**src/rtl/axi_rd_arbiter_if.sv**
```systemverilog
// AXI read-only bus bundle (AR + R channels) shared by both requesters and the
// memory side of the arbiter.
//
// Handshake rule for every channel: a transfer happens on the rising clk edge
// where valid and ready are both high; the source holds payload and valid
// steady until that edge, and ready may go up or down at any time.
interface axi_rd_if;
    logic [31:0] araddr;
    logic [7:0]  arlen;
    logic [2:0]  arsize;
    logic [1:0]  arburst;
    logic        arvalid;
    logic        arready;
    logic [31:0] rdata;
    logic [1:0]  rresp;
    logic        rlast;
    logic        rvalid;
    logic        rready;

    // Side that issues read requests and consumes read data.
    modport master (
        output araddr, arlen, arsize, arburst, arvalid, rready,
        input  arready, rdata, rresp, rlast, rvalid
    );

    // Side that accepts read requests and returns read data.
    modport slave (
        input  araddr, arlen, arsize, arburst, arvalid, rready,
        output arready, rdata, rresp, rlast, rvalid
    );
endinterface

```
**src/rtl/axi_rd_arbiter.sv**
```systemverilog
// Two-master AXI read arbiter: m0 (display scanout) has priority over m1
// (DMA), with a starvation counter that forces m1 through after STARVE_LIMIT
// consecutive m0 wins. One burst is outstanding on the memory side at a time;
// payload and data pass through combinationally with no buffering.
module axi_rd_arbiter #(
    parameter int STARVE_LIMIT = 4
) (
    input  logic       clk,
    input  logic       rst,
    axi_rd_if.slave    m0,
    axi_rd_if.slave    m1,
    axi_rd_if.master   s,
    output logic [1:0] grant,
    output logic       busy,
    output logic       rerr_sticky,
    output logic [1:0] state_dbg
);

    typedef enum logic [1:0] {
        IDLE = 2'd0,
        ADDR = 2'd1,
        DATA = 2'd2
    } state_t;

    localparam logic [3:0] LIMIT = 4'(STARVE_LIMIT);

    state_t     state, state_nxt;
    logic [1:0] grant_nxt;
    logic [3:0] starve_ctr, starve_nxt;
    logic       ar_hs;
    logic       r_hs;
    logic       in_addr;
    logic       in_data;

    assign in_addr   = (state == ADDR);
    assign in_data   = (state == DATA);
    assign ar_hs     = s.arvalid && s.arready;
    assign r_hs      = s.rvalid && s.rready;
    assign busy      = in_addr || in_data;
    assign state_dbg = state;

    // State, owner, starvation count and error flag registers.
    always_ff @(posedge clk) begin
        if (rst) begin
            state       <= IDLE;
            grant       <= 2'b00;
            starve_ctr  <= 4'd0;
            rerr_sticky <= 1'b0;
        end else begin
            state      <= state_nxt;
            grant      <= grant_nxt;
            starve_ctr <= starve_nxt;
            if (r_hs && (s.rresp != 2'b00)) begin
                rerr_sticky <= 1'b1;
            end
        end
    end

    // Arbitration in IDLE and burst sequencing through ADDR and DATA.
    always_comb begin
        state_nxt  = state;
        grant_nxt  = grant;
        starve_nxt = starve_ctr;
        case (state)
            IDLE: begin
                grant_nxt = 2'b00;
                if (m0.arvalid || m1.arvalid) begin
                    state_nxt = ADDR;
                    // m0 wins unless m1 has waited through LIMIT m0 grants.
                    if (m0.arvalid && (!m1.arvalid || (starve_ctr != LIMIT))) begin
                        grant_nxt = 2'b01;
                        if (m1.arvalid && (starve_ctr < LIMIT)) begin
                            starve_nxt = starve_ctr + 4'd1;
                        end
                    end else begin
                        grant_nxt  = 2'b10;
                        starve_nxt = 4'd0;
                    end
                end
            end
            ADDR: begin
                if (ar_hs) begin
                    state_nxt = DATA;
                end
            end
            DATA: begin
                // Burst length comes only from s.rlast; arlen is never decoded.
                if (r_hs && s.rlast) begin
                    state_nxt = IDLE;
                    grant_nxt = 2'b00;
                end
            end
            default: begin
                state_nxt = IDLE;
                grant_nxt = 2'b00;
            end
        endcase
    end

    // AR channel steering: payload muxed by owner, handshake live only in ADDR.
    always_comb begin
        s.araddr   = grant[1] ? m1.araddr  : m0.araddr;
        s.arlen    = grant[1] ? m1.arlen   : m0.arlen;
        s.arsize   = grant[1] ? m1.arsize  : m0.arsize;
        s.arburst  = grant[1] ? m1.arburst : m0.arburst;
        s.arvalid  = 1'b0;
        m0.arready = 1'b0;
        m1.arready = 1'b0;
        if (in_addr) begin
            s.arvalid  = (grant[0] && m0.arvalid) || (grant[1] && m1.arvalid);
            m0.arready = grant[0] && s.arready;
            m1.arready = grant[1] && s.arready;
        end
    end

    // R channel steering: only the owner sees data, and only in DATA.
    always_comb begin
        s.rready  = 1'b0;
        m0.rvalid = 1'b0;
        m0.rdata  = 32'd0;
        m0.rresp  = 2'b00;
        m0.rlast  = 1'b0;
        m1.rvalid = 1'b0;
        m1.rdata  = 32'd0;
        m1.rresp  = 2'b00;
        m1.rlast  = 1'b0;
        if (in_data) begin
            s.rready = (grant[0] && m0.rready) || (grant[1] && m1.rready);
            if (grant[0]) begin
                m0.rvalid = s.rvalid;
                m0.rdata  = s.rdata;
                m0.rresp  = s.rresp;
                m0.rlast  = s.rlast;
            end
            if (grant[1]) begin
                m1.rvalid = s.rvalid;
                m1.rdata  = s.rdata;
                m1.rresp  = s.rresp;
                m1.rlast  = s.rlast;
            end
        end
    end

endmodule

```
**src/flat_wrapper.sv**
```systemverilog
// flat-port wrapper written by rule: the top's interface ports become plain ports
module axi_rd_arbiter_flat 
#(
    parameter int STARVE_LIMIT = 4
)
  (clk, rst, grant, busy, rerr_sticky, state_dbg, m0_araddr, m0_arlen, m0_arsize, m0_arburst, m0_arvalid, m0_rready, m0_arready, m0_rdata, m0_rresp, m0_rlast, m0_rvalid, m1_araddr, m1_arlen, m1_arsize, m1_arburst, m1_arvalid, m1_rready, m1_arready, m1_rdata, m1_rresp, m1_rlast, m1_rvalid, s_araddr, s_arlen, s_arsize, s_arburst, s_arvalid, s_rready, s_arready, s_rdata, s_rresp, s_rlast, s_rvalid);
  axi_rd_if m0_i ();
  axi_rd_if m1_i ();
  axi_rd_if s_i ();
  input  logic clk;
  input  logic rst;
  output logic [1:0] grant;
  output logic busy;
  output logic rerr_sticky;
  output logic [1:0] state_dbg;
  input wire logic [$bits(m0_i.araddr)-1:0] m0_araddr;
  input wire logic [$bits(m0_i.arlen)-1:0] m0_arlen;
  input wire logic [$bits(m0_i.arsize)-1:0] m0_arsize;
  input wire logic [$bits(m0_i.arburst)-1:0] m0_arburst;
  input wire logic [$bits(m0_i.arvalid)-1:0] m0_arvalid;
  input wire logic [$bits(m0_i.rready)-1:0] m0_rready;
  output wire logic [$bits(m0_i.arready)-1:0] m0_arready;
  output wire logic [$bits(m0_i.rdata)-1:0] m0_rdata;
  output wire logic [$bits(m0_i.rresp)-1:0] m0_rresp;
  output wire logic [$bits(m0_i.rlast)-1:0] m0_rlast;
  output wire logic [$bits(m0_i.rvalid)-1:0] m0_rvalid;
  input wire logic [$bits(m1_i.araddr)-1:0] m1_araddr;
  input wire logic [$bits(m1_i.arlen)-1:0] m1_arlen;
  input wire logic [$bits(m1_i.arsize)-1:0] m1_arsize;
  input wire logic [$bits(m1_i.arburst)-1:0] m1_arburst;
  input wire logic [$bits(m1_i.arvalid)-1:0] m1_arvalid;
  input wire logic [$bits(m1_i.rready)-1:0] m1_rready;
  output wire logic [$bits(m1_i.arready)-1:0] m1_arready;
  output wire logic [$bits(m1_i.rdata)-1:0] m1_rdata;
  output wire logic [$bits(m1_i.rresp)-1:0] m1_rresp;
  output wire logic [$bits(m1_i.rlast)-1:0] m1_rlast;
  output wire logic [$bits(m1_i.rvalid)-1:0] m1_rvalid;
  output wire logic [$bits(s_i.araddr)-1:0] s_araddr;
  output wire logic [$bits(s_i.arlen)-1:0] s_arlen;
  output wire logic [$bits(s_i.arsize)-1:0] s_arsize;
  output wire logic [$bits(s_i.arburst)-1:0] s_arburst;
  output wire logic [$bits(s_i.arvalid)-1:0] s_arvalid;
  output wire logic [$bits(s_i.rready)-1:0] s_rready;
  input wire logic [$bits(s_i.arready)-1:0] s_arready;
  input wire logic [$bits(s_i.rdata)-1:0] s_rdata;
  input wire logic [$bits(s_i.rresp)-1:0] s_rresp;
  input wire logic [$bits(s_i.rlast)-1:0] s_rlast;
  input wire logic [$bits(s_i.rvalid)-1:0] s_rvalid;
  assign m0_i.araddr = m0_araddr;
  assign m0_i.arlen = m0_arlen;
  assign m0_i.arsize = m0_arsize;
  assign m0_i.arburst = m0_arburst;
  assign m0_i.arvalid = m0_arvalid;
  assign m0_i.rready = m0_rready;
  assign m0_arready = m0_i.arready;
  assign m0_rdata = m0_i.rdata;
  assign m0_rresp = m0_i.rresp;
  assign m0_rlast = m0_i.rlast;
  assign m0_rvalid = m0_i.rvalid;
  assign m1_i.araddr = m1_araddr;
  assign m1_i.arlen = m1_arlen;
  assign m1_i.arsize = m1_arsize;
  assign m1_i.arburst = m1_arburst;
  assign m1_i.arvalid = m1_arvalid;
  assign m1_i.rready = m1_rready;
  assign m1_arready = m1_i.arready;
  assign m1_rdata = m1_i.rdata;
  assign m1_rresp = m1_i.rresp;
  assign m1_rlast = m1_i.rlast;
  assign m1_rvalid = m1_i.rvalid;
  assign s_araddr = s_i.araddr;
  assign s_arlen = s_i.arlen;
  assign s_arsize = s_i.arsize;
  assign s_arburst = s_i.arburst;
  assign s_arvalid = s_i.arvalid;
  assign s_rready = s_i.rready;
  assign s_i.arready = s_arready;
  assign s_i.rdata = s_rdata;
  assign s_i.rresp = s_rresp;
  assign s_i.rlast = s_rlast;
  assign s_i.rvalid = s_rvalid;
  axi_rd_arbiter #(.STARVE_LIMIT(STARVE_LIMIT)) u_core (.clk(clk), .rst(rst), .m0(m0_i), .m1(m1_i), .s(s_i), .grant(grant), .busy(busy), .rerr_sticky(rerr_sticky), .state_dbg(state_dbg));
endmodule
```
**config.mk**
```make
export PLATFORM = asap7
export DESIGN_NAME = axi_rd_arbiter_flat
export DESIGN_NICKNAME = d
export VERILOG_FILES = /design/src/rtl/axi_rd_arbiter_if.sv /design/src/rtl/axi_rd_arbiter.sv /design/src/flat_wrapper.sv
export SDC_FILE = /design/constraint.sdc
export NUM_CORES = 1
export LEC_CHECK = 0
export BUFFER_PORTS_ARGS = -buffer_cell BUFx4_ASAP7_75t_R
export CAP_MARGIN = 15
export CORE_MARGIN = 2
export CORE_UTILIZATION = 33
export CORNER = TC
export CTS_CLUSTER_SIZE = 10
export DETAILED_ROUTE_END_ITERATION = 10
export MAX_ROUTING_LAYER = M5
export PLACE_DENSITY_LB_ADDON = 0.1
export SYNTH_ARGS = -nofsm -noshare
export SYNTH_HDL_FRONTEND = slang
export SYNTH_SLANG_ARGS = --single-unit
```
**constraint.sdc**
```tcl
# times in ps, capacitances in fF
create_clock -name clk -period 300 [get_ports clk]
set_clock_uncertainty 20 [all_clocks]
set_input_delay 30 -clock clk [delete_from_list [all_inputs] [get_ports clk]]
set_output_delay 30 -clock clk [all_outputs]
set_load 0.5 [all_outputs]
```
**asap7_excerpts/config.mk**
```make
# From asap7/config.mk (excerpt)
# The design's config.mk overrides what is set with ?=.
export DONT_USE_CELLS          = *x1p*_ASAP7* *xp*_ASAP7*
export DONT_USE_CELLS          += SDF* ICG*
export PLACE_DENSITY ?= 0.60
export MIN_ROUTING_LAYER       ?= M2
export MIN_CLK_ROUTING_LAYER   ?= M4
export MAX_ROUTING_LAYER       ?= M7
```
**asap7_excerpts/tech.lef**
```lef
# From asap7/lef/asap7_tech_1x_201209.lef (excerpt)
LAYER M1
  TYPE ROUTING ;
  DIRECTION VERTICAL ;
  PITCH 0.036 ;
  WIDTH 0.018 ;
END M1
LAYER M2
  TYPE ROUTING ;
  DIRECTION HORIZONTAL ;
  WIDTH 0.018 ;
  PITCH 0.045 0.036 ;
END M2
LAYER M3
  TYPE ROUTING ;
  DIRECTION VERTICAL ;
  PITCH 0.036 ;
  WIDTH 0.018 ;
END M3
LAYER M4
  TYPE ROUTING ;
  DIRECTION HORIZONTAL ;
  PITCH 0.048 ;
  WIDTH 0.024 ;
END M4
LAYER M5
  TYPE ROUTING ;
  DIRECTION VERTICAL ;
  PITCH 0.048 ;
  WIDTH 0.024 ;
END M5
LAYER M6
  TYPE ROUTING ;
  DIRECTION HORIZONTAL ;
  PITCH 0.064 ;
  WIDTH 0.032 ;
END M6
LAYER M7
  TYPE ROUTING ;
  DIRECTION VERTICAL ;
  PITCH 0.064 ;
  WIDTH 0.032 ;
  TYPE ROUTING ;
  DIRECTION VERTICAL ;
END M7
# From asap7/lef/asap7sc7p5t_28_R_1x_220121a.lef (excerpt)
SITE asap7sc7p5t
  CLASS CORE ;
  SIZE 0.054 BY 0.270 ;
END asap7sc7p5t
```
**asap7_excerpts/setRC.tcl**
```tcl
# From asap7/setRC.tcl (excerpt)
# Resistance in kohm and capacitance in fF, per um of wire. Final timing uses extracted values instead.
set_layer_rc -layer M2 -resistance 4.62311E-02 -capacitance 1.84542E-01
set_layer_rc -layer M3 -resistance 3.63251E-02 -capacitance 1.53955E-01
set_layer_rc -layer M4 -resistance 2.03083E-02 -capacitance 1.89434E-01
set_layer_rc -layer M5 -resistance 1.93005E-02 -capacitance 1.71593E-01
set_layer_rc -layer M6 -resistance 1.18619E-02 -capacitance 1.76146E-01
set_layer_rc -layer M7 -resistance 1.25311E-02 -capacitance 1.47030E-01
set_wire_rc -signal -resistance 3.23151E-02 -capacitance 1.73323E-01
set_wire_rc -clock -resistance 5.13971E-02 -capacitance 1.44549E-01
```
**asap7_excerpts/cells.lib**
```liberty
/* An excerpt, not the whole library; the values are those that the flow read. It holds, for a
   selection of cell families, the type with the most instances after synthesis of run 1. Some cells
   of the worst setup path after synthesis of run 1 are included. Some of that path's arcs have
   their delay table, with only the index points near the path's slews and loads. Where several
   tables fit an arc's edges, the slowest sets its delay; tables that set no delay on this path are
   left out. The other tables are samples, cut to their first index points. Units and nominal
   conditions, the same in each file, are given once. Other cells, attributes and tables are
   omitted. */
/* asap7/lib/NLDM/asap7sc7p5t_AO_RVT_TT_nldm_211120.lib.gz */
library (asap7sc7p5t_AO_RVT_TT_nldm_211120) {
  delay_model : table_lookup;
  capacitive_load_unit (1,ff);
  leakage_power_unit : "1pW";
  time_unit : "1ps";
  voltage_unit : "1V";
  input_threshold_pct_fall : 50;
  input_threshold_pct_rise : 50;
  nom_temperature : 25;
  nom_voltage : 0.7;
  output_threshold_pct_fall : 50;
  output_threshold_pct_rise : 50;
  slew_lower_threshold_pct_fall : 10;
  slew_lower_threshold_pct_rise : 10;
  slew_upper_threshold_pct_fall : 90;
  slew_upper_threshold_pct_rise : 90;
  operating_conditions (PVT_0P7V_25C) {
    process : 1;
    temperature : 25;
    voltage : 0.7;
  }
  cell (AO21x1_ASAP7_75t_R) {
    area : 0.08748;
    leakage_power () {
      value : 121.333;
    }
    pin (Y) {
      direction : output;
      function : "(A1 * A2) + (B)";
      max_capacitance : 46.08;
    }
    pin (A1) {
      direction : input;
      capacitance : 0.556025;
    }
    pin (A2) {
      direction : input;
      capacitance : 0.57002;
    }
    pin (B) {
      direction : input;
      capacitance : 0.570737;
    }
  }
}
/* asap7/lib/NLDM/asap7sc7p5t_INVBUF_RVT_TT_nldm_220122.lib.gz */
library (asap7sc7p5t_INVBUF_RVT_TT_nldm_211120) {
  lu_table_template (delay_template_7x7_x1) {
    variable_1 : input_net_transition;
    variable_2 : total_output_net_capacitance;
  }
  cell (BUFx2_ASAP7_75t_R) {
    area : 0.0729;
    leakage_power () {
      value : 136.426;
    }
    pin (Y) {
      direction : output;
      function : "A";
      max_capacitance : 92.16;
    }
    pin (A) {
      direction : input;
      capacitance : 0.534279;
    }
  }
  cell (BUFx6f_ASAP7_75t_R) {
    area : 0.1458;
    pin (Y) {
      direction : output;
      function : "A";
      max_capacitance : 184.32;
      timing () {
        related_pin : "A";
        timing_sense : positive_unate;
        timing_type : combinational;
        cell_fall (delay_template_7x7_x1) {
          index_1 ("5, 10, 20, 40, 80");
          index_2 ("2.88, 5.76, 11.52");
          values ( \
            "15.8558, 18.1043, 21.8641", \
            "17.6858, 19.9362, 23.7036", \
            "21.2604, 23.4789, 27.2467", \
            "27.2737, 29.6023, 33.501", \
            "35.5785, 38.1133, 42.1747" \
          );
        }
      }
    }
    pin (A) {
      direction : input;
      capacitance : 1.20287;
    }
  }
}
/* asap7/lib/NLDM/asap7sc7p5t_OA_RVT_TT_nldm_211120.lib.gz */
library (asap7sc7p5t_OA_RVT_TT_nldm_211120) {
  lu_table_template (delay_template_7x7_x1) {
    variable_1 : input_net_transition;
    variable_2 : total_output_net_capacitance;
  }
  cell (OA211x2_ASAP7_75t_R) {
    area : 0.11664;
    pin (Y) {
      direction : output;
      function : "(A1 * B * C) + (A2 * B * C)";
      max_capacitance : 92.16;
      timing () {
        related_pin : "C";
        timing_sense : positive_unate;
        timing_type : combinational;
        when : "(A1 * A2 * B)";
        cell_fall (delay_template_7x7_x1) {
          index_1 ("10, 20");
          index_2 ("1.44, 2.88, 5.76");
          values ( \
            "38.6479, 42.7264, 49.1665", \
            "42.104, 46.1781, 52.5883" \
          );
        }
      }
    }
    pin (A1) {
      direction : input;
      capacitance : 0.488092;
    }
    pin (A2) {
      direction : input;
      capacitance : 0.516908;
    }
    pin (B) {
      direction : input;
      capacitance : 0.393812;
    }
    pin (C) {
      direction : input;
      capacitance : 0.404454;
    }
  }
}
/* asap7/lib/NLDM/asap7sc7p5t_SEQ_RVT_TT_nldm_220123.lib */
library (asap7sc7p5t_SEQ_RVT_TT_nldm_220123) {
  lu_table_template (delay_template_7x7) {
    variable_1 : input_net_transition;
    variable_2 : total_output_net_capacitance;
  }
  cell (DFFHQNx1_ASAP7_75t_R) {
    area : 0.2916;
    pin (QN) {
      direction : output;
      function : "IQN";
      max_capacitance : 46.08;
      timing () {
        related_pin : "CLK";
        timing_sense : non_unate;
        timing_type : rising_edge;
        cell_fall (delay_template_7x7) {
          index_1 ("5, 10, 20");
          index_2 ("0.72, 1.44");
          values ( \
            "45.3965, 50.6291", \
            "47.1353, 52.3665", \
            "50.4067, 55.6394" \
          );
        }
      }
    }
    pin (CLK) {
      direction : input;
      capacitance : 0.474736;
    }
    pin (D) {
      direction : input;
      capacitance : 0.558822;
    }
    ff (IQN,IQNN) {
      clocked_on : "CLK";
      next_state : "!D";
    }
  }
}
/* asap7/lib/NLDM/asap7sc7p5t_SIMPLE_RVT_TT_nldm_211120.lib.gz */
library (asap7sc7p5t_SIMPLE_RVT_TT_nldm_211120) {
  lu_table_template (delay_template_7x7_x1) {
    variable_1 : input_net_transition;
    variable_2 : total_output_net_capacitance;
  }
  power_lut_template (power_template_7x7_x1) {
    variable_1 : input_transition_time;
    variable_2 : total_output_net_capacitance;
  }
  cell (AND2x2_ASAP7_75t_R) {
    area : 0.08748;
    leakage_power () {
      value : 149.786;
    }
    pin (Y) {
      direction : output;
      function : "(A * B)";
      max_capacitance : 92.16;
      internal_power () {
        related_pin : "B";
        rise_power (power_template_7x7_x1) {
          index_1 ("5, 10");
          index_2 ("1.44, 2.88");
          values ( \
            "0.175097, 0.183024", \
            "0.171715, 0.179555" \
          );
        }
      }
    }
    pin (A) {
      direction : input;
      capacitance : 0.483326;
    }
    pin (B) {
      direction : input;
      capacitance : 0.526322;
    }
  }
  cell (NOR2x2_ASAP7_75t_R) {
    area : 0.1458;
    pin (Y) {
      direction : output;
      function : "(!A * !B)";
      max_capacitance : 92.16;
      timing () {
        related_pin : "B";
        timing_sense : negative_unate;
        timing_type : combinational;
        cell_rise (delay_template_7x7_x1) {
          index_1 ("5, 10, 20");
          index_2 ("1.44, 2.88");
          values ( \
            "8.34589, 11.2507", \
            "9.89096, 12.8734", \
            "12.4282, 16.01" \
          );
        }
      }
    }
    pin (A) {
      direction : input;
      capacitance : 1.93079;
    }
    pin (B) {
      direction : input;
      capacitance : 2.05083;
    }
  }
}
```
# Word level (Yosys, flattened, before mapping)
# Cells that the tools add are included.
[word_totals]
register_bits = 9
input_bits = 133
output_inout_bits = 127
[classes]
n_addsub = 1
n_lt_le_gt_ge = 1
eq_ne = 7
mux = 33
bitwise = 1
n_reduce_logical = 23
[op_table]
columns = ["operator", "n"]
rows = [
  ["$mux 32", 5],
  ["$mux 2", 10],
  ["$logic_and 1x1->1", 12],
  ["$mux 1", 12],
  ["$pmux 2 s3", 2],
  ["$mux 4", 2],
  ["$mux 8", 1],
  ["$reduce_and 3->1", 2],
  ["$logic_or 1x1->1", 5],
  ["$add 4x1->4 const B", 1],
  ["$lt 4x3->1 const B", 1],
  ["$ne 2x1->1 const B", 2],
  ["$ne 2x2->1 const B", 2],
  ["$ne 4x3->1 const B", 1],
  ["$mux 3", 1],
  ["$eq 2x1->1 const B", 1],
  ["$eq 2x2->1 const B", 1],
  ["$logic_not 2->1", 1],
  ["$reduce_and 2->1", 1],
  ["$reduce_bool 2->1", 1],
  ["$logic_not 1->1", 1],
  ["$not 1->1", 1],
]

# Depth between registers and ports, before layout
# Gate-level depths: netlist of run 1.
[depth]
word_depth = 7
mapped_depth = 6
depth_no_buf = 4

# Worst setup path before layout of run 1
# OpenSTA, ideal clock, no wires.
[synth_timing]
path_kind = "reg2reg"
from = "register u_core.state[0], in the netlist u_core.state_dbg[0]"
to = "register u_core.starve_ctr[0]"
setup_time_ps = 19.1
t_arrival_ps = 193.2
required_time_ps = 260.9
slack_ps = 67.7
path_stages_with_launch = 7
n_path_buf = 2
path_cell_list = "DFFHQNx1 > BUFx6f > OA211x2 > BUFx6f > NAND2x1 > XNOR2x2 > NOR2x2"
[synth_via]
elab_chain_cells = 2
[synth_rtl]
columns = ["element", "line", "rtl"]
rows = [
  ["start, declared", "axi_rd_arbiter.sv:27", "state_t state, state_nxt;"],
  ["start signal, assigned", "axi_rd_arbiter.sv:50", "state <= state_nxt;"],
  ["$logic_not 2->1", "axi_rd_arbiter.sv:64", "case (state)"],
  ["$reduce_and 3->1 (no line)", "--", ""],
  ["end signal, assigned", "axi_rd_arbiter.sv:52", "starve_ctr <= starve_nxt;"],
  ["end, declared", "axi_rd_arbiter.sv:29", "logic [3:0] starve_ctr, starve_nxt;"],
]
# No other way between the ends.
# A chain may end at the register's enable or synchronous reset.

# Worst setup path in the final report of run 1
[layout_timing]
from = "register u_core.grant[1]"
to = "output s_arlen[5]"
[layout_via]
elab_chain_cells = 1
[layout_rtl]
columns = ["element", "line", "rtl"]
rows = [
  ["start, declared", "axi_rd_arbiter.sv:13", "output logic [1:0] grant,"],
  ["start signal, assigned", "axi_rd_arbiter.sv:51", "grant <= grant_nxt;"],
  ["$mux 8", "axi_rd_arbiter.sv:103", "s.arlen = grant[1] ? m1.arlen : m0.arlen;"],
  ["end, declared", "flat_wrapper.sv:39", "output wire logic [$bits(s_i.arlen)-1:0] s_arlen;"],
]
# No other way between the ends.

# Cells and area after synthesis of run 1, for the excerpt's cell types
[synth_cells_by_type]
columns = ["lib_cell", "n", "total_area_um2"]
rows = [
  ["AND2x2", 118, 10.323],
  ["AO21x1", 48, 4.199],
  ["BUFx2", 16, 1.166],
  ["DFFHQNx1", 9, 2.624],
  ["BUFx6f", 2, 0.292],
  ["NOR2x2", 1, 0.146],
  ["OA211x2", 1, 0.117],
  ["other types (17)", 49, 4.709],
  ["all cells", 244, 23.576],
]

# Cell delays on the worst setup path before layout of run 1
# OpenSTA, ideal clock, no wires.
[synth_path_start]
path_kind = "reg2reg"
launch_clk_at_ps = 0.0
[synth_arcs]
columns = ["lib_cell", "pins", "edges", "input_transition_ps", "fanout", "output_load_fF", "cell_delay_ps"]
rows = [
  ["DFFHQNx1", "CLK to QN", "rise to fall", 0.0, 1, 1.20, 47.2],
  ["BUFx6f", "A to Y", "fall to fall", 22.9, 9, 6.69, 25.0],
  ["OA211x2", "C to Y", "fall to fall", 12.6, 1, 1.20, 38.9],
  ["BUFx6f", "A to Y", "fall to fall", 14.8, 6, 5.30, 21.3],
  ["NAND2x1", "A to Y", "fall to rise", 10.8, 1, 0.94, 13.3],
  ["XNOR2x2", "B to Y", "rise to fall", 15.5, 1, 2.04, 38.6],
  ["NOR2x2", "B to Y", "fall to rise", 14.3, 1, 0.56, 9.0],
]
[synth_capture]
t_arrival_ps = 193.2
required_time_ps = 260.9
slack_ps = 67.7

==> impl.org, run 1 <==
** Synthesis
- Summed instance area of the synthesized netlist :: 23.6 um^2
- Cells taking the most area after synthesis :: AND2x2, AO21x1, DFFHQNx1, BUFx2, AOI21x1
- Number of nets in the synthesized netlist :: 377
- In the synthesized netlist, the number of instances is 244.
- Each instance of the synthesized netlist takes up on average 0.0966 um^2.
- Summed over all instances, the cell type with the most area after synthesis is AND2x2.
- Of the post-synthesis cell area, the dominant cell type holds 0.438.
- Total number of yosys warnings :: 1
- In this run, synthesis produced a sequential element count of 9.
- Count of unique library cells instantiated by Yosys :: 24
- For this run, the register share of the synthesized area comes to 0.111.

** Min path
- The min-delay analysis places its worst path in the category in2reg.
- Min-delay src :: rst

** Power
- Share of total power in sequential cells :: 0.191
- Of the total power, the clock network draws 0.122.
- The analysis attributes to cell leakage a power of 64.2 nW.
- Internal Dissipation :: 0.155 mW
- Max VDD drop :: 1.44 mV
- For this design the total switching power over the nets is 0.0610 mW.
- Total power divided by cell area :: 4200 mW/mm^2
- The share of total power dissipated in combinational logic is 0.687.
- Of the total power, the share spent switching nets is 0.283.

** Worst setup path
- The worst register-to-register path begins at u_core.state_dbg[0].
- The worst setup path is captured at an output pin.
- Highest fanout seen on the critical path :: 46
- Worst setup path startpoint :: u_core.grant[1]
- Critical path type :: reg2out
- The worst setup path is launched from a flip-flop.
- For the worst setup path, the data required time is 250 ps.
- Data arrives at the worst endpoint at 245 ps.

** Floorplanning
- Row generation in the floorplan step produced 30 rows.
- Floorplan die area :: 155 um^2
- The floorplan step defined a core boundary enclosing 67.8 um^2.
- Count of pins on the block boundary :: 260
- For this configuration, the core starts out at a cell density of 0.348.
- In this run the vertical extent of the chip is 12.5 um.
- The die is 12.5 um wide.

** CTS
- H-tree depth :: 1
- Latest clock arrival within the worst-skew pair :: 40 ps
- Number of clock sinks :: 9
- Inserted Clock Buffers :: 3
- After clock tree synthesis, the clock-pin slew on the worst setup and hold paths is 18 ps.
- Maximum buffer depth of the clock tree :: 2
- CTS root buf :: BUFx2
- TritonCTS built the clock tree.

** Finish
- Area of the multi-input gates :: 19.4 um^2
- Filler Cell Count :: 369
- Final instance area :: 51.4 um^2
- From synthesis to final layout, the design area changed by 118%.
- Summing all flip-flop and latch instances after layout gives 2.64 um^2.
- Antenna Diode Count :: 0
- At the end of the flow, the number of nets in the layout was 629.
- In the final layout, the share of cells above drive strength 1 is 0.814.

** Placement
- Final HPWL DP :: 1.32 mm
- Total placed instance area :: 50.5 um^2
- GP Congestion :: 0.660
- Number of I/O port buffers :: 259
- Setup slack at placement :: 38.9 ps

** Timing
- Total setup violations reported at the end of the flow :: 0
- Hold slack final :: 2.94 ps
- After routing, the total negative slack on setup checks comes to 0 ps.
- Upper clock frequency limit :: 3390 MHz
- Tightest Pin Transition :: 103 ps
- Unrepaired setup endpoints after global routing :: false
- Share of the cycle needed by the critical path after routing :: 0.982
- Number of hold violations in the final report :: 0
- In this run the tightest slew margin relative to its limit is 0.678.
- Smallest setup slack after layout :: 5.32 ps
- Minimum clock period :: 295 ps
- The count of final max-slew check failures was 0.

** Route
- After detailed routing, the average wire length per cell comes to 2.65 um.
- Vias per inst :: 5.99
- After detailed routing, the wire length on M2 is 399 um.
- Summed over all nets, wire length on M3 after detailed routing comes to 567 um.
- M4 Routed Length :: 333 um
- Detailed-route wire length :: 1.47 mm
- Residual antenna-violating net count after detailed routing :: 0
- For this run, design rule violations remaining after detail routing come to 0.
- The first detailed-routing pass ran for 2 iterations.
- The detailed router finished its first iteration with 94 violations.
- Vias after detailed routing :: 3323

** Run
- Across the run, the number of max-cap violations was 0.

** GRT
- GRT Residual Overflow :: 0
- Global-route wire length before repair :: 1.97 mm
- Via count of the first global-routing pass :: 3120
- Entering global routing, the biggest net connects 48 pins.
- In the global route stage, overall resource usage came out at 0.138.

** Status
- Status :: complete, no violations
-- per-layer routing --
layer / global-route usage / vias to the layer above / share of wire
M7: - / - / 0
M6: - / 0 / 0
M5: 0.0652 / 0 / 0.12
M4: 0.115 / 133 / 0.23
M3: 0.185 / 355 / 0.38
M2: 0.167 / 1538 / 0.27
M1: - / 1297 / -
-- cell usage after synthesis, drive strengths merged --
cell	n
AOI21	5
INV	11
OR4	2
OA21	5
AO221	1
XNOR2	1
AND2	118
AO22	2
AND4	3
AO21	49
BUF	18
AND3	7
OAI22	1
NAND2	5
OA211	1
NOR2	4
OR3	1
OAI21	1
DFFHQN	9
-- final cells by class --
type	instances	share of cell area
timing repair buffer	263	0.521
multi-input combinational	208	0.377
sequential	9	0.0513
tap	60	0.0340
inverter	11	0.0108
clock buffer	4	0.00567
-- layout by cell type (no fill, tap or decap), types with 2 or more instances in the layout --
master	count
AO21x1	48
AND2x2	118
AND4x1	3
BUFx2	5
NAND2x1	5
AOI21x1	5
OR4x1	2
OA21x2	5
AND3x1	5
AND3x4	4
AO22x1	2
INVx1	7
NOR2x1	3
BUFx4	259
BUFx3	2
INVx2	3
DFFHQNx1	8
-- sequential cells by signal (all words and copies together) (netlist names) --
| signal | count |
|---|---|
| u_core.grant | 2 |
| u_core.state_dbg | 2 |
| u_core.starve_ctr | 4 |
| u_core.rerr_sticky | 1 |
-- what timing repair did --
| action | 4_1_cts | 5_1_grt |
|---|---|---|
| hold buffers | 1 | 0 |
| gates resized for setup | 0 | 6 |
| hold endpoints to repair | 2 | 0 |
| setup buffers | 0 | 1 |
| cloned | 0 | 2 |
| pin swaps | 0 | 2 |
| endpoints found under the setup margin | 72 | 106 |
-- final timing paths --
kind | cells past startpoint | end | slack, ps
max reg2reg | 4 | u_core.starve_ctr[0] | 44
min | 3 | u_core.state_dbg[0] | 3
max | 4 | s_arlen[5] | 5
min reg2reg | 1 | u_core.starve_ctr[2] | 36
-- per-stage QoR --
step | util | instances | power (mW)
floorplan | - | 244 | 0.101
CTS | 0.750 | 552 | 0.216
global placement | 0.745 | 547 | 0.189
detailed placement | 0.745 | 547 | 0.190
finish | 0.758 | 555 | 0.216
global route | 0.758 | 555 | 0.224
-- logic make-up (layout without fill, tap and decap cells) --
| kind of cell | Yosys count | count (layout) | synth area share |
|---|---|---|---|
| flip-flops | 9 | 9 | 0.111 |
| buffers and inverters | 29 | 278 | 0.0847 |
| AND/OR/NAND/NOR | 140 | 142 | 0.535 |
| XOR/XNOR | 1 | 1 | 0.00680 |
| AO/OA/AOI/OAI | 65 | 65 | 0.262 |
-- power by group through the flow --
| stage | Combinational (mW) | Sequential [mW] | Clock, mW |
|---|---|---|---|
| final | 0.148 | 0.0412 | 0.0264 |
| after global routing | 0.155 | 0.0413 | 0.0283 |
| after CTS | 0.149 | 0.0407 | 0.0264 |
| after detailed placement | 0.148 | 0.0419 | 0 |
| after global placement | 0.147 | 0.0418 | 0 |
| after floorplan | 0.0608 | 0.0407 | 0 |
-- critical path: stages (launching register included) --
cell and delay, ps:
DFFHQNx1 56, INVx1 26, BUFx4f 45, AO21x1 37, BUFx4 26
Note: power is estimated with default switching activity, not from simulation.
==> run 2: changes to the inputs <==
--- a/config.mk
+++ b/config.mk
@@ -14,6 +14,7 @@
 export DETAILED_ROUTE_END_ITERATION = 10
 export MAX_ROUTING_LAYER = M5
 export PLACE_DENSITY_LB_ADDON = 0.1
+export RECOVER_POWER = 50
 export SYNTH_ARGS = -nofsm -noshare
 export SYNTH_HDL_FRONTEND = slang
 export SYNTH_SLANG_ARGS = --single-unit
==> run 2 against run 1 <==
Net effect: non-clock buffer count did not move; routed wire length stayed put; utilization about the same; fmax did not move; critical path type unchanged; setup slack unchanged; die area is the same; combinational power about the same; cell area barely moved; total power down 0.11%; cell count did not move; first-iteration DRC count stayed put; sequential power barely moved.
==> impl.org, run 2 (synthesis gave the netlist of run 1 again) <==
** Timing
- Share of the cycle needed by the critical path after routing :: 0.982
- Upper clock frequency limit :: 3390 MHz
- Tightest Pin Transition :: 103 ps
- Total setup violations reported at the end of the flow :: 0
- Setup repair after global routing left no endpoint under its margin.
- The worst pin sits at a relative slew slack of 0.678.
- The count of final max-slew check failures came to 0.
- Once routing completed, OpenROAD measured the worst setup slack at 5.32 ps.
- Minimum clock period :: 295 ps
- Number of hold violations in the final report :: 0

** Finish
- At the end of the flow, the number of nets in the layout was 629.
- The repair_antennas step left the layout with diodes totalling 0.
- The library cell used most frequently in the layout, excluding fill and tap cells, is BUFx4.
- Filler Cell Count :: 369
- Share of final-layout standard cells stronger than drive strength 1 :: 0.810
- Largest register FFs :: 4
- Counting flops per register, the top entry is u_core.starve_ctr.
- The top cell types in the final layout, fill and taps aside, are BUFx4, AND2x2, AO21x1.
- The finished layout holds 555 standard cells, fillers aside.
- Layout Area Growth over Synthesis :: 118%

** CTS
- Maximum buffer depth of the clock tree :: 2
- The tree is rooted in a BUFx2.
- The clock drives 9 sinks.
- Counting the buffers created by CTS gives 3.
- After clock tree synthesis, the clock-pin slew on the worst setup and hold paths is 18 ps.
- Latest clock arrival within the worst-skew pair :: 40 ps
- TritonCTS built the clock tree.
- CTS built an H-tree with a depth of 1.

** Placement
- Setup slack at placement :: 38.9 ps
- Final HPWL DP :: 1.32 mm
- Dpl cells :: 547
- In this run the tool buffered the top-level ports with 259 buffer cells.
- The congestion estimate from routability-driven global placement came to 0.660.

** Route
- For this block, the routed nets add up to 1.47 mm of wire.
- Initial DRC Count :: 94
- The first TritonRoute pass finished after 2 iterations.
- DR WL/cell :: 2.65 um
- Once detail routing completed, the nets flagged for antenna violations numbered 0.
- M4 Routed Length :: 333 um
- Across all layers, the routed design uses 3323 vias.
- After detailed routing, the wire length on M2 is 399 um.
- After detailed routing, the number of vias per cell comes to 5.99.
- Wire segments on M3 add up to 567 um in the final route.
- Residual DRC count :: 0

** Worst setup path
- For the worst setup path, the data arrival time is 245 ps.
- The critical path is of the reg2out type.
- Data required time of the worst path :: 250 ps
- Highest fanout seen on the critical path :: 46
- The worst setup path is captured at an output pin.
- Crit path launch type :: flip-flop

** GRT
- Entering global routing, the biggest net connects 48 pins.
- The number of global-route vias before repair came to 3120.
- GRT Residual Overflow :: 0
- Global-route wire length before repair :: 1.97 mm
- GRT Resource Usage Total :: 0.138

** Min path
- Min-delay worst type :: in2reg

** Floorplanning
- Measured along the y axis, the die boundary spans 12.5 um.
- DIE WIDTH :: 12.5 um
- Row count :: 30
- After floorplanning, the core was sized to cover 67.8 um^2.
- The die covers 155 um^2.
- Count of pins on the block boundary :: 260
- Initial Utilization :: 0.348

** Power
- Max VDD drop :: 1.43 mV
- Power after layout :: 0.216 mW
- Power spread over the standard cell area amounts to 4200 mW/mm^2.
- Static leakage :: 64.1 nW

** Run
- Maxcap violations :: 0

** Status
- Status :: complete, no violations
## run 2: cell count changes in the layout (fill, tap and decap cells not counted)
cell and delta:
INVx1 +2, INVx2 -2
## run 2: metrics by stage
step	TNS [ps]	hold slack (ps)	instance area, um^2	util
after detailed placement	0	33.9	50.5	0.745
after global placement	0	33.6	50.5	0.745
after CTS	-427	5.33	50.8	0.750
after global routing	0	1.80	51.4	0.758
after floorplan	0	4.71	23.6	-
final	0	2.94	51.4	0.758
## run 2: worst max-delay path, cell delays in order (launching register included)
cell and delay [ps]:
DFFHQNx1 56, INVx1 26, BUFx4f 45, AO21x1 37, BUFx4 26
## run 2: where the power goes
group          switching (mW)  total [mW]  internal, mW
clock network          0.0129      0.0264        0.0135
registers             0.00299      0.0410        0.0380
logic                  0.0449       0.148         0.103
total                  0.0608       0.216         0.155
## run 2: final cells by class
type                       count  area [um^2]  share of cell area
timing repair buffer         263         26.8               0.522
sequential                     9         2.64              0.0514
clock buffer                   4        0.292             0.00568
inverter                      11        0.525              0.0102
multi-input combinational    208         19.4               0.377
tap                           60         1.75              0.0341
## run 2: worst paths after layout
path,start,end,slack [ps],cells past startpoint
worst max-delay path,u_core.grant[1],s_arlen[5],5,4
worst min-delay path,rst,u_core.state_dbg[0],3,3
worst max register to register,u_core.state_dbg[0],u_core.starve_ctr[0],46,4
worst min register to register,u_core.starve_ctr[2],u_core.starve_ctr[2],36,1
## run 2: repair_timing
item	4_1_cts	5_1_grt
gates resized for setup	0	6
pin swaps	0	2
setup buffers	0	1
endpoints found under the setup margin	72	106
hold buffers	1	0
endpoints found under the hold margin	2	0
gates cloned	0	2
## run 2: metal layers
metal,global-route usage,share of wire
M2,0.167,0.27
M4,0.115,0.23
M7,-,0
M3,0.185,0.38
M5,0.0652,0.12
M6,-,0
